`src/rtl/div_pkg.sv`:
```
// Shared types and helpers for the iterative divider (div_ctrl / div_step).
package div_pkg;

    localparam int DIV_DATA_W = 32;
    localparam int DIV_STEPS  = DIV_DATA_W;

    typedef enum logic [1:0] {
        IDLE,
        BY_ZERO,
        ON,
        END
    } div_state_t;

    // HI/LO write-path packing: remainder lands in HI, quotient in LO.
    function automatic logic [2*DIV_DATA_W-1:0] pack_result(
        input logic [DIV_DATA_W-1:0] rem,
        input logic [DIV_DATA_W-1:0] quo
    );
        return {rem, quo};
    endfunction

endpackage

```
`src/rtl/div_step.sv`:
```
// One radix-2 restoring iteration: shift {rem,quo} left, trial-subtract the
// divisor, keep the difference and set the quotient bit when it fits.
module div_step #(
    parameter int DATA_W = 32
) (
    input  logic [2*DATA_W-1:0] rq,
    input  logic [DATA_W-1:0]   divisor,
    output logic [2*DATA_W-1:0] rq_next
);

    // The shifted partial remainder needs DATA_W+1 bits; the subtraction
    // result always fits DATA_W bits whenever partial >= divisor.
    logic [DATA_W:0]   partial;
    logic [DATA_W-1:0] rem_sub;

    // Trial subtraction and restore decision.
    always_comb begin
        partial = rq[2*DATA_W-1:DATA_W-1];
        rem_sub = partial[DATA_W-1:0] - divisor;
        if (partial >= {1'b0, divisor})
            rq_next = {rem_sub, rq[DATA_W-2:0], 1'b1};
        else
            rq_next = {partial[DATA_W-1:0], rq[DATA_W-2:0], 1'b0};
    end

endmodule

```
`src/rtl/div_ctrl.sv`:
```
// DIV/DIVU sequencer: start/ready handshake with EX, stall request while
// busy, result {HI=remainder, LO=quotient}. Optional macro
// DIV_CTRL_FASTPATH_EN finishes in one cycle when |dividend| < |divisor|.
module div_ctrl
    import div_pkg::*;
#(
    parameter int DATA_W = DIV_DATA_W,
    parameter int CNT_W  = 6
) (
    input  logic                clk,
    input  logic                rst,
    input  logic                start_i,
    input  logic                annul_i,
    input  logic                signed_div_i,
    input  logic [DATA_W-1:0]   opdata1_i,
    input  logic [DATA_W-1:0]   opdata2_i,
    output logic [2*DATA_W-1:0] result_o,
    output logic                ready_o,
    output logic                stall_req_o
);

    div_state_t          state, state_next;
    logic [CNT_W-1:0]    cnt;
    logic [2*DATA_W-1:0] rq, rq_next;
    logic [DATA_W-1:0]   dvs;
    logic                sgn, s1, s2;

    logic [DATA_W-1:0]   a_abs, b_abs, quo_fix, rem_fix;
    logic                accept, last_step;

    assign accept    = start_i & ~annul_i;
    assign last_step = (cnt == CNT_W'(DIV_STEPS - 1));
    assign a_abs     = (signed_div_i & opdata1_i[DATA_W-1]) ? -opdata1_i : opdata1_i;
    assign b_abs     = (signed_div_i & opdata2_i[DATA_W-1]) ? -opdata2_i : opdata2_i;

    // Sign fix-up applied to the value produced by the final iteration;
    // the remainder takes the dividend's sign, the quotient the xor of signs.
    assign quo_fix = (sgn & (s1 ^ s2)) ? -rq_next[DATA_W-1:0] : rq_next[DATA_W-1:0];
    assign rem_fix = (sgn & s1) ? -rq_next[2*DATA_W-1:DATA_W] : rq_next[2*DATA_W-1:DATA_W];

    div_step #(.DATA_W(DATA_W)) u_step (
        .rq      (rq),
        .divisor (dvs),
        .rq_next (rq_next)
    );

    // State register.
    always_ff @(posedge clk) begin
        if (rst) state <= IDLE;
        else     state <= state_next;
    end

    // Next-state decode and combinational stall request.
    always_comb begin
        state_next  = state;
        stall_req_o = 1'b0;
        case (state)
            IDLE: begin
                stall_req_o = accept;
                if (accept) begin
                    if (opdata2_i == '0)
                        state_next = BY_ZERO;
`ifdef DIV_CTRL_FASTPATH_EN
                    else if (a_abs < b_abs)
                        state_next = END;
`endif
                    else
                        state_next = ON;
                end
            end
            BY_ZERO: begin
                stall_req_o = 1'b1;
                state_next  = annul_i ? IDLE : END;
            end
            ON: begin
                stall_req_o = 1'b1;
                if (annul_i)        state_next = IDLE;
                else if (last_step) state_next = END;
            end
            END: begin
                if (!start_i) state_next = IDLE;
            end
            default: state_next = IDLE;
        endcase
    end

    // Datapath: operand latch, iteration, result register and ready flag.
    always_ff @(posedge clk) begin
        if (rst) begin
            cnt      <= '0;
            rq       <= '0;
            dvs      <= '0;
            sgn      <= 1'b0;
            s1       <= 1'b0;
            s2       <= 1'b0;
            result_o <= '0;
            ready_o  <= 1'b0;
        end else begin
            case (state)
                IDLE: begin
                    if (state_next == ON) begin
                        rq  <= {{DATA_W{1'b0}}, a_abs};
                        dvs <= b_abs;
                        sgn <= signed_div_i;
                        s1  <= opdata1_i[DATA_W-1];
                        s2  <= opdata2_i[DATA_W-1];
                        cnt <= '0;
                    end else if (state_next == END) begin
                        // fast path: quotient 0, remainder is the raw dividend
                        result_o <= pack_result(opdata1_i, '0);
                        ready_o  <= 1'b1;
                    end
                end
                BY_ZERO: begin
                    if (state_next == END) begin
                        result_o <= '0;
                        ready_o  <= 1'b1;
                    end
                end
                ON: begin
                    if (!annul_i) begin
                        rq  <= rq_next;
                        cnt <= cnt + CNT_W'(1);
                        if (state_next == END) begin
                            result_o <= pack_result(rem_fix, quo_fix);
                            ready_o  <= 1'b1;
                        end
                    end
                end
                END: begin
                    if (state_next == IDLE) begin
                        result_o <= '0;
                        ready_o  <= 1'b0;
                    end
                end
                default: ;
            endcase
        end
    end

endmodule

```
`config.mk`:
```
export PLATFORM = asap7
export DESIGN_NAME = div_ctrl
export DESIGN_NICKNAME = d
export VERILOG_FILES = /design/src/rtl/div_pkg.sv /design/src/rtl/div_step.sv /design/src/rtl/div_ctrl.sv
export SDC_FILE = /design/constraint.sdc
export NUM_CORES = 1
export LEC_CHECK = 0
export CAP_MARGIN = 15
export CORE_MARGIN = 1
export CORE_UTILIZATION = 50
export CORNER = WC
export DETAILED_ROUTE_END_ITERATION = 7
export DONT_BUFFER_PORTS = 1
export PLACE_DENSITY = 0.69
export REMOVE_ABC_BUFFERS = 1
export SYNTH_ARGS = -nofsm -noshare
export SYNTH_HDL_FRONTEND = slang
export SYNTH_HIERARCHICAL = 1
export SYNTH_MINIMUM_KEEP_SIZE = 0
export SYNTH_SLANG_ARGS = --single-unit
```
`constraint.sdc`:
```
# times in ps, capacitances in fF
create_clock -name clk -period 1000 [get_ports clk]
set_clock_uncertainty 15 [all_clocks]
set_input_delay 150 -clock clk [delete_from_list [all_inputs] [get_ports clk]]
set_output_delay 150 -clock clk [all_outputs]
set_load 2 [all_outputs]
```
==> metrics.md, run 1 <==
| Metric | Value |
|---|---|
| Core Region | `~430 sq um` |
| Most common cell after layout, fill and taps aside | `INVx1` |
| Fraction of layout cells with a size suffix above 1 | `0.420` |
| Maximum number of pins on one net before global-route repair | `between 80 and 90` |
| Cell count after synthesis | `about 1800` |
| Startpoint Class | `flop` |
| Worst skew pair latency | `134 ps` |
| Site Rows | `76` |
| Cell Area, Placed | `between 200 and 250 sq um` |
| Critical path launch point | `dvs[7]$_SDFFE_PP0P_` |
| Vias per inst | `approximately 8.4` |
| Final period util | `0.980` |
| Initial core utilization | `0.508` |
| Outcome | `completed` |
| Setup CP Type | `flop to flop` |
| FMAX | `between 1000 and 1500 MHz` |
| Final Hold Violating Endpoints | `0` |
| Top Family by Delay on Critical Path | `simple AND/OR/NAND/NOR gates` |
| Initial DRC count | `391` |
| Die area | `between 500 and 600 sq um` |
| Clock slew at reported path FFs | `26 ps` |
| Critical R2R Launch | `dvs[7]$_SDFFE_PP0P_` |
| Boundary Pins | `135` |
| Crit Path Max Fanout | `6` |
| Post-synthesis sequential area ratio | `0.231` |
| Cts bufs inserted | `17` |
| Pwr Density | `2160 mW/mm^2` |
| DR WL/cell | `between 2 and 3 microns` |
| Clock sink count | `172` |
| Switch share | `0.300` |
| Worst setup EP type | `flop` |
| Combinational power share | `0.300` |
| Final WL | `a little over 5000 microns` |
| Number of H-tree levels | `4` |
| Die width | `around 23 microns` |
| R2R setup slack | `around 20 ps` |
| Port Buffers | `0` |
| Hold-critical path depth | `2` |
| Seq pwr share | `0.361` |
| Grt total ovfl | `0` |
| Hold Crit Start | `signed_div_i` |
| Clock share of power | `0.339` |
| # setup viols final | `0` |
| Slew headroom | `0.262` |
| RSZ-0062 raised after global routing | `false` |
| Yosys cell types | `between 40 and 50` |
| DRT antenna net count | `0` |
| CTS tree | `built` |
| Nets | `roughly 1800` |
| Design area | `~220 sq um` |
| Synth Cell Area | `roughly 220 sq um` |
| R2R Path End | `result_o[57]$_SDFFE_PP0P_` |
| Min cycle time layout | `980 ps` |
| Commonest non-fill, non-tap cells in the layout | `216 x INVx1, 172 x DFFHQNx1, 145 x XNOR2x2` |
| Dpl hpwl | `approximately 3900 microns` |
| Vias | `approximately 16000` |
| Worst Path Buf+Inv | `2` |
| Worst hold margin | `15.8 ps` |
| Hold Crit Class | `input port to flop` |
| Arrival time worst endpoint | `approximately 1100 ps` |
| CP peak stage delay | `between 80 and 90 ps` |
| Slew @ Worst Pin | `~240 ps` |
| Gr usage total | `0.115` |
| CP cell instances | `INVx1, XNOR2x1, AND2x4, AND5x1, AND4x1, OR2x2, AO21x2, OR3x1, AO21x2, AND3x1, XNOR2x2, OR5x1, BUFx2, OR4x1, OR3x1, AND4x1, OR3x1, OA211x2` |
| GPL Wtd Cong | `0.603` |
| Hold endpoint | `dvs[31]$_SDFFE_PP0P_` |
| Synthesized area per cell | `between 0.1 and 0.15 sq um` |
| Max IR drop VDD | `between 0.9 and 1 mV` |
| Drt first pass iters | `5` |
| Most used cell, CP | `OR3x1` |
| Number of global-route vias before repair | `around 14000` |
| Die Y | `around 23 microns` |
| Cell Int Power | `about 0.33 mW` |
| Warnings, synthesis | `33` |
| First-pass GRT wire length | `approximately 7700 microns` |
| Leakage power | `between 2000 and 3000 nW` |
| Power Total | `between 0.4 and 0.5 mW` |
| Cells on worst reg2reg path | `18` |
| Final Max Slew Viols | `0` |
| Worst path slowest cell | `OR5x1` |
| Crit path required time | `between 1000 and 1500 ps` |
| CTS Root Cell | `BUFx4` |
| Seq cells post-synth | `~170` |
| Drt drc | `0` |
| Sw Pwr | `approximately 0.14 mW` |
| Clock Tree Buf Depth | `2` |
| Diode count | `0` |
| Max Cap Viol | `0` |
| Area delta synth->final | `0.827%` |
==> flip-flops by register name, summed over array words and instances, names as in the netlist <==
name      flops
cnt           6
result_o     64
s2            1
state         2
sgn           1
ready_o       1
dvs          32
s1            1
rq           64
==> layer usage <==
metal  vias to the layer above  share of wire  routed length (microns)  GRT usage
M1                        6014              -                        -          -
M2                        8719           0.40                     2030      0.288
M3                        1133           0.44                     2270      0.209
M4                         140           0.12                      631     0.0355
M5                           2          0.034                      173     0.0313
M6                           0              0                        0          0
M7                           -              0                        0          0
==> cells by family (layout without fill, tap and decap cells) <==
group                      after synthesis  count (layout)  share of synthesized area
AOI/OAI and AO/OA                      424             424                      0.230
and+or+nand+nor                        550             550                      0.234
buffers and inverters                  464             368                      0.131
xor gates and xnor gates               202             202                      0.151
DFF                                    172             172                      0.231
adders and majority gates               36              36                     0.0221
==> layout make-up <==
type	count	area, sq um
Sequential cell	172	50.2
Tap cell	152	4.43
Fill cell	2206	208
Timing Repair Buffer	113	8.49
Clock inverter	11	2.49
Multi-Input combinational cell	1212	138
Clock buffer	21	4.88
Inverter	223	9.89
==> cell usage after synthesis (all sizes together) <==
library cell	n	area, sq um
OAI21	25	2.92
NOR3	1	0.160
NOR2	35	3.06
AO31	2	0.467
AO221	33	4.81
AND2	87	7.79
XNOR2	149	24.0
AND3	136	12.2
AO211	2	0.467
OR5	23	2.68
INV	223	9.75
XOR2	53	8.76
AND4	14	1.43
OR3	75	6.58
OA21	112	11.4
AO222	3	0.525
OA31	16	3.50
AO22	1	0.146
DFFHQN	172	50.2
OA211	83	9.68
AOI221	1	0.204
NAND2	76	6.77
OR2	34	2.97
FA	1	0.204
AOI211	7	1.22
AOI21	36	4.20
AOI22	4	0.583
AO32	37	4.32
MAJ	35	4.59
AND5	2	0.233
BUF	241	18.7
AO21	62	5.48
OR4	64	6.53
NAND3	3	0.481
==> power groups by stage <==
stage / sequential [mW] / clock (mW) / combinational (mW)
floorplan: 0.176 / 0 / 0.118
global placement: 0.176 / 0 / 0.138
detailed placement: 0.176 / 0 / 0.138
CTS: 0.170 / 0.161 / 0.139
global route: 0.170 / 0.167 / 0.147
finish: 0.170 / 0.160 / 0.142
==> repair_timing <==
action | 4_1_cts | 5_1_grt
pin swaps | 1 | 6
setup buffers | 0 | 3
resized for setup | 2 | 8
endpoints found under the hold margin | 14 | 0
endpoints found under the setup margin | 10 | 12
hold buffers | 3 | 0
==> how the worst max path moves through the flow <==
stage / to / depth (start not counted) / slack (ps)
after CTS: result_o[43]$_SDFFE_PP0P_ / 19 / 9
after detailed placement: result_o[43]$_SDFFE_PP0P_ / 19 / -7
after floorplan: result_o[63]$_SDFFE_PP0P_ / 17 / -130
after global routing: result_o[57]$_SDFFE_PP0P_ / 18 / 0.4
after global placement: result_o[43]$_SDFFE_PP0P_ / 19 / 6
final: result_o[57]$_SDFFE_PP0P_ / 18 / 20
==> metrics by stage <==
step	std cells	utilization	TNS [ps]	setup WS (ps)
2_1_floorplan	1607	-	-2411	-130
3_3_place_gp	1866	0.494	0	6.44
3_5_place_dp	1866	0.494	-46.7	-7.02
4_1_cts	1901	0.512	0	9.25
5_1_grt	1904	0.513	0	0.402
6_report	1904	0.513	0	20.2
(Power assumes the default switching activity.)
==> inputs of run 2 (changes only) <==
Settings changed: CORE_UTILIZATION 50 to 59, PLACE_DENSITY 0.69 to 0.79.
==> metrics.md, run 2 (synthesized netlist as in run 1, its figures left out) <==
| Metric | Value |
|---|---|
| Outcome | `completed (unchanged)` |
| Setup ws final | `15.9 ps (was 20.2 ps)` |
| Most common cell after layout, fill and taps aside | `INVx1 (unchanged)` |
| Crit Path Max Fanout | `4 (was 6)` |
| Critical path launch point | `rq[31]$_SDFFE_PP0P_ (was dvs[7]$_SDFFE_PP0P_)` |
| Clock Tree Buf Depth | `2 (unchanged)` |
| Number of global-route vias before repair | `13800 (about the same)` |
| Power Total | `0.445 mW (was 0.472 mW)` |
| Clock slew at reported path FFs | `25 ps (was 26 ps)` |
| R2R setup slack | `16 ps (was 20 ps)` |
| Boundary Pins | `135 (unchanged)` |
| Placement Setup Slack | `-4.30 ps (was -7.02 ps)` |
| Nets | `1817 (was 1809)` |
| Hold-critical path depth | `1 (was 2)` |
| DRT antenna net count | `0 (unchanged)` |
| Initial core utilization | `0.600 (was 0.508)` |
| Final period util | `0.984 (was 0.980)` |
| DR WL/cell | `2.55 microns (was 2.68 microns)` |
| Maximum number of pins on one net before global-route repair | `86 (was 89)` |
| Site Rows | `70 (was 76)` |
| Slew headroom | `0.230 (was 0.262)` |
| Biggest regs | `result_o x64, rq x64, dvs x32 (unchanged)` |
| Dpl hpwl | `3680 microns (was 3850 microns)` |
| Port Buffers | `0 (unchanged)` |
| Crit path required time | `1091 ps (was 1107 ps)` |
| Setup CP Type | `flop to flop (unchanged)` |
| Worst skew pair latency | `131 ps (was 134 ps)` |
| DP Cell Count | `1863 (was 1866)` |
| # setup viols final | `0 (unchanged)` |
| GPL Wtd Cong | `0.623 (was 0.603)` |
| Hold Crit Start | `rst (was signed_div_i)` |
| Die Y | `21.2 microns (was 22.8 microns)` |
| Clock sink count | `172 (unchanged)` |
| FMAX | `1020 MHz (about the same)` |
| Hold endpoint | `result_o[54]$_SDFFE_PP0P_ (was dvs[31]$_SDFFE_PP0P_)` |
| Core Region | `361 sq um (was 427 sq um)` |
| Arrival time worst endpoint | `1075 ps (was 1087 ps)` |
| Die width | `21.2 microns (was 22.8 microns)` |
| Final Max Slew Viols | `0 (unchanged)` |
| CTS tree | `built (unchanged)` |
| Startpoint Class | `flop (unchanged)` |
| R2R Path End | `result_o[63]$_SDFFE_PP0P_ (was result_o[57]$_SDFFE_PP0P_)` |
| Initial DRC count | `625 (was 391)` |
| First-pass GRT wire length | `7350 microns (was 7700 microns)` |
| Slew @ Worst Pin | `246 ps (was 236 ps)` |
| Max Cap Viol | `0 (unchanged)` |
| Critical R2R Launch | `rq[31]$_SDFFE_PP0P_ (was dvs[7]$_SDFFE_PP0P_)` |
| Diode count | `0 (unchanged)` |
| Final Hold Violating Endpoints | `0 (unchanged)` |
| Commonest non-fill, non-tap cells in the layout | `219 x INVx1, 172 x DFFHQNx1, 145 x XNOR2x2 (was 216 x INVx1, 172 x DFFHQNx1, 145 x XNOR2x2)` |
| Finished Layout Cells | `1896 (was 1904)` |
| Max IR drop VDD | `1.02 mV (was 0.971 mV)` |
| Cells on worst reg2reg path | `18 (unchanged)` |
| Pwr Density | `2060 mW/mm^2 (was 2160 mW/mm^2)` |
| Die area | `448 sq um (was 521 sq um)` |
| Drt first pass iters | `5 (unchanged)` |
| Grt total ovfl | `0 (unchanged)` |
| RSZ-0062 raised after global routing | `false (unchanged)` |
| Final setup TNS | `0 ps (unchanged)` |
| Fillers | `1846 (was 2206)` |
| Vias per inst | `8.42 (was 8.41)` |
| Fraction of layout cells with a size suffix above 1 | `0.419 (was 0.420)` |
| Gr usage total | `0.127 (was 0.115)` |
| Cts bufs inserted | `17 (unchanged)` |
| Drt drc | `0 (unchanged)` |
| Vias | `16000 (about the same)` |
| Area delta synth->final | `-0.229% (was 0.827%)` |
| Leakage power | `2940 nW (was 2960 nW)` |
| Min cycle time layout | `984 ps (was 980 ps)` |
| Number of H-tree levels | `4 (unchanged)` |
| Worst setup EP type | `flop (unchanged)` |
| Hold Crit Class | `input port to flop (unchanged)` |
| CTS Root Cell | `BUFx4 (unchanged)` |
| Final WL | `4840 microns (was 5110 microns)` |
-- run 2: layer usage --
layer | up-vias | GRT usage | share of wire | routed length [microns]
M1 | 6025 | - | - | -
M2 | 8503 | 0.313 | 0.37 | 1800
M3 | 1317 | 0.236 | 0.46 | 2200
M4 | 122 | 0.0435 | 0.15 | 708
M5 | 0 | 0.0260 | 0.026 | 128
M6 | 0 | 0 | 0 | 0
M7 | - | 0 | 0 | 0
-- run 2: final cells by class --
cell class | count | area [sq um] | area share
multi-input combinational | 1212 | 138 | 0.639
inverter | 223 | 9.84 | 0.0455
tap | 140 | 4.08 | 0.0189
clock inverter | 4 | 0.365 | 0.00168
timing repair buffer | 121 | 9.14 | 0.0422
sequential | 172 | 50.2 | 0.232
clock buffer | 24 | 4.46 | 0.0206
-- run 2: how the worst max path moves through the flow --
stage	endpoint	cells after the start
final	result_o[63]$_SDFFE_PP0P_	18
after global routing	result_o[57]$_SDFFE_PP0P_	19
after CTS	result_o[59]$_SDFFE_PP0P_	19
after detailed placement	result_o[61]$_SDFFE_PP0P_	19
after global placement	result_o[51]$_SDFFE_PP0P_	18
after floorplan	result_o[63]$_SDFFE_PP0P_	17
-- run 2: worst max-delay path, cell delays in order (launching register included) --
cell      delay [ps]
DFFHQNx1          75
INVx1             31
INVx1             32
AND2x2            41
FAx1              48
MAJx2             54
OA211x2           41
AO211x2           41
AO221x1           49
AO221x1           58
XNOR2x2           64
AND3x2            31
XOR2x1            40
OR4x1             75
OR5x1             83
OR4x1             58
OA21x2            39
XOR2x2            48
AO32x1            35
-- run 2: timing repair --
action                     CTS  global route
pin swaps                    0             4
hold endpoints to repair     4             0
hold buffers                 1             0
setup endpoints to repair   12            20
setup buffers                0             4
resized for setup            3             4
cloned                       0             0
-- run 2: where the power goes --
part / leakage (nW) / total (mW) / internal (mW) / switching, mW
sequential: 444 / 0.170 / 0.168 / 0.00250
combinational: 2400 / 0.142 / 0.0719 / 0.0674
clock: 96.3 / 0.133 / 0.0732 / 0.0595
total: 2940 / 0.445 / 0.313 / 0.129
-- run 2: metrics by stage --
| step | hold WS (ps) | util | cell area, sq um |
|---|---|---|---|
| after floorplan | 66.8 | - | 198 |
| after global placement | 70.8 | 0.584 | 211 |
| after detailed placement | 70.5 | 0.584 | 211 |
| after CTS | 1.82 | 0.598 | 216 |
| after global routing | 3.88 | 0.599 | 216 |
| final | 9.45 | 0.599 | 216 |
==> inputs of run 3 (changes only) <==
Settings changed: ABC_AREA set to 1.
==> metrics.md, run 3 <==
| Metric | Value |
|---|---|
| Clock Tree Buf Depth | `2 (unchanged)` |
| Most common cell after layout, fill and taps aside | `INVx1 (unchanged)` |
| Crit path required time | `1094 ps (was 1091 ps)` |
| R2R Path End | `result_o[54]$_SDFFE_PP0P_ (was result_o[63]$_SDFFE_PP0P_)` |
| DRT M2 WL | `1910 microns (was 1800 microns)` |
| Die Y | `22.7 microns (was 21.2 microns)` |
| Yosys top cell area share | `0.199 (was 0.231)` |
| CP cell instances | `INVx1, XNOR2x2, NAND2x1, INVx2, NAND2x1, NOR2x2, AND2x4, INVx2, OAI21x1, NOR2x2, BUFx6f, NAND2x1, OAI21x1, NOR2x1, NAND2x1, NOR2x1, NAND2x1, NOR2x1, OR3x1, NAND2x1, NOR2x1, NOR2x1 (was INVx1, INVx1, AND2x2, FAx1, MAJx2, OA211x2, AO211x2, AO221x1, AO221x1, XNOR2x2, AND3x2, XOR2x1, OR4x1, OR5x1, OR4x1, OA21x2, XOR2x2, AO32x1)` |
| R2R setup slack | `46 ps (was 16 ps)` |
| Fraction of layout cells with a size suffix above 1 | `0.182 (was 0.419)` |
| Final Hold Violating Endpoints | `0 (unchanged)` |
| Vias per inst | `7.48 (was 8.42)` |
| Vias | `18200 (was 16000)` |
| Design area | `253 sq um (was 216 sq um)` |
| Diode count | `0 (unchanged)` |
| DR WL/cell | `2.29 microns (was 2.55 microns)` |
| FMAX | `1050 MHz (was 1020 MHz)` |
| Clock sink count | `172 (unchanged)` |
| Hold-critical path depth | `2 (was 1)` |
| Hold endpoint | `dvs[29]$_SDFFE_PP0P_ (was result_o[54]$_SDFFE_PP0P_)` |
| Yosys cell types | `40 (was 46)` |
| Startpoint Class | `flop (unchanged)` |
| Site Rows | `76 (was 70)` |
| Leakage power | `2880 nW (was 2940 nW)` |
| Worst path slowest cell | `BUFx6f (was OR5x1)` |
| Max IR drop VDD | `1.29 mV (was 1.02 mV)` |
| M3 wire length | `2840 microns (was 2200 microns)` |
| First-pass GRT wire length | `8670 microns (was 7350 microns)` |
| Drt first pass iters | `4 (was 5)` |
| Hold Crit Start | `opdata2_i[29] (was rst)` |
| Crit Path Max Fanout | `36 (was 4)` |
| DRT antenna net count | `0 (unchanged)` |
| Outcome | `completed (unchanged)` |
| Die area | `513 sq um (was 448 sq um)` |
| Boundary Pins | `135 (unchanged)` |
| Commonest non-fill, non-tap cells in the layout | `366 x INVx1, 319 x NOR2x1, 313 x NAND2x1 (was 219 x INVx1, 172 x DFFHQNx1, 145 x XNOR2x2)` |
| Setup CP Type | `flop to flop (unchanged)` |
| Grt total ovfl | `0 (unchanged)` |
| Area delta synth->final | `0.660% (was -0.229%)` |
| Drt drc | `0 (unchanged)` |
| Nets | `2338 (was 1817)` |
| M4 Wirelength | `589 microns (was 708 microns)` |
| Final period util | `0.954 (was 0.984)` |
| Seq cells post-synth | `172 (unchanged)` |
| Initial DRC count | `236 (was 625)` |
| Final WL | `5580 microns (was 4840 microns)` |
| Dominant cells by area after synthesis | `DFFHQNx1 20%, NOR2x1 11%, NAND2x1 11% (was DFFHQNx1 23%, XNOR2x2 11%, BUFx2 7.3%)` |
| CTS tree | `built (unchanged)` |
| Post-synth top area cell | `DFFHQNx1 (unchanged)` |
| Worst hold margin | `10.9 ps (was 9.45 ps)` |
| GPL Wtd Cong | `0.640 (was 0.623)` |
| Critical R2R Launch | `rq[52]$_SDFFE_PP0P_ (was rq[31]$_SDFFE_PP0P_)` |
| Synthesized area per cell | `0.107 sq um (was 0.117 sq um)` |
| Biggest regs | `result_o x64, rq x64, dvs x32 (unchanged)` |
| Dpl hpwl | `4490 microns (was 3680 microns)` |
| Gr usage total | `0.133 (was 0.127)` |
| Max Cap Viol | `0 (unchanged)` |
| Clock slew at reported path FFs | `26 ps (was 25 ps)` |
| Post-CTS setup buffer count | `0 (unchanged)` |
| RSZ-0062 raised after global routing | `false (unchanged)` |
| CTS Root Cell | `BUFx4 (unchanged)` |
| Worst setup EP type | `flop (unchanged)` |
| Warnings, synthesis | `33 (unchanged)` |
| # setup viols final | `0 (unchanged)` |
| Hold Crit Class | `input port to flop (unchanged)` |
| Cell Area, Placed | `248 sq um (was 211 sq um)` |
| Number of global-route vias before repair | `16700 (was 13800)` |
| Final Max Slew Viols | `0 (unchanged)` |
| Worst Path Buf+Inv | `4 (was 2)` |
| Most frequent cell after synthesis | `INVx1 (unchanged)` |
| Post-synth ARST share | `0 (unchanged)` |
| Top Family by Delay on Critical Path | `simple AND/OR/NAND/NOR gates (unchanged)` |
| CP peak stage delay | `80 ps (was 83 ps)` |
| Worst skew pair latency | `134 ps (was 131 ps)` |
| Port Buffers | `0 (unchanged)` |
| Die width | `22.7 microns (was 21.2 microns)` |
| Initial core utilization | `0.596 (was 0.600)` |
| Min cycle time layout | `954 ps (was 984 ps)` |
| Slew @ Worst Pin | `258 ps (was 246 ps)` |
| Pwr Density | `2520 mW/mm^2 (was 2060 mW/mm^2)` |
| Number of H-tree levels | `4 (unchanged)` |
| Top post-synthesis cells by count | `369 x INVx1, 319 x NOR2x1, 313 x NAND2x1 (was 223 x INVx1, 216 x BUFx2, 172 x DFFHQNx1)` |
| Cells on worst reg2reg path | `22 (was 18)` |
| Arrival time worst endpoint | `1048 ps (was 1075 ps)` |
| Cell count after synthesis | `2347 (was 1848)` |
| Maximum number of pins on one net before global-route repair | `90 (was 86)` |
| Most used cell, CP | `NAND2x1` |
| Synth Cell Area | `252 sq um (was 217 sq um)` |
| Post-synthesis sequential area ratio | `0.199 (was 0.231)` |
| Top_reg_cell synth | `DFFHQNx1 (unchanged)` |
| Core Region | `422 sq um (was 361 sq um)` |
| Slew headroom | `0.195 (was 0.230)` |
| Cts bufs inserted | `17 (unchanged)` |
[run 3: through the flow]
| step | worst slack (ps) | std cells | TNS, ps | util | total power, mW |
|---|---|---|---|---|---|
| 3_3_place_gp | 50.4 | 2396 | 0 | 0.587 | 0.501 |
| 2_1_floorplan | -433 | 2215 | -36796 | - | 0.471 |
| 6_report | 46.5 | 2433 | 0 | 0.600 | 0.638 |
| 4_1_cts | 33.1 | 2431 | 0 | 0.600 | 0.636 |
| 3_5_place_dp | 36.3 | 2396 | 0 | 0.587 | 0.506 |
| 5_1_grt | 9.36 | 2433 | 0 | 0.600 | 0.659 |
[run 3: report_power, final]
group	switching (mW)	internal, mW	total, mW	leakage (nW)
clock	0.0643	0.0688	0.133	97.2
combinational	0.210	0.117	0.329	2330
sequential	0.00341	0.171	0.175	454
total	0.278	0.357	0.638	2880
[run 3: how the worst max path moves through the flow]
| stage | endpoint | startpoint | cells past startpoint | slack, ps |
|---|---|---|---|---|
| floorplan | result_o[49]$_SDFFE_PP0P_ | state[0]$_SDFF_PP0_ | 6 | -433 |
| global placement | result_o[54]$_SDFFE_PP0P_ | rq[51]$_SDFFE_PP0P_ | 22 | 50 |
| detailed placement | result_o[54]$_SDFFE_PP0P_ | rq[52]$_SDFFE_PP0P_ | 22 | 36 |
| CTS | result_o[54]$_SDFFE_PP0P_ | rq[52]$_SDFFE_PP0P_ | 22 | 33 |
| global route | result_o[54]$_SDFFE_PP0P_ | rq[52]$_SDFFE_PP0P_ | 22 | 9 |
| finish | result_o[54]$_SDFFE_PP0P_ | rq[52]$_SDFFE_PP0P_ | 22 | 46 |
[run 3: final cells by class]
class / instances / area, sq um
repair buffers: 34 / 2.86
flip-flops and latches: 172 / 50.2
well taps: 152 / 4.43
clock inverters: 11 / 1.21
inverters: 376 / 16.6
multi-input cells: 1667 / 174
fillers: 2260 / 169
clock buffers: 21 / 3.97
[run 3: timing repair]
| action | 4_1_cts | 5_1_grt |
|---|---|---|
| hold endpoints to repair | 18 | 2 |
| endpoints found under the setup margin | 0 | 3 |
| hold buffers | 3 | 2 |
| resized for setup | 0 | 1 |
[run 3: worst register-to-register path: stages, from the launching register on]
cell	delay, ps
DFFHQNx1	75
INVx1	53
XNOR2x2	76
NAND2x1	39
INVx2	22
NAND2x1	37
NOR2x2	29
AND2x4	34
INVx2	11
OAI21x1	28
NOR2x2	65
BUFx6f	81
NAND2x1	43
OAI21x1	31
NOR2x1	45
NAND2x1	35
NOR2x1	32
NAND2x1	31
NOR2x1	28
OR3x1	54
NAND2x1	24
NOR2x1	20
NOR2x1	23
[run 3: per-layer routing]
metal,vias up,global-route usage
M6,0,0
M5,4,0.0410
M4,147,0.0304
M1,7280,-
M3,1005,0.282
M7,-,0
M2,9774,0.290
[run 3: kinds of logic (layout without fill, tap and decap cells)]
kind of cell | Yosys count | after routing | share of synthesized area
AOI/OAI and AO/OA | 696 | 696 | 0.304
DFF | 172 | 172 | 0.199
xor gates and xnor gates | 116 | 116 | 0.0740
adders and majority gates | 3 | 3 | 0.00185
and+or+nand+nor | 852 | 852 | 0.312
buffers and inverters | 508 | 442 | 0.109
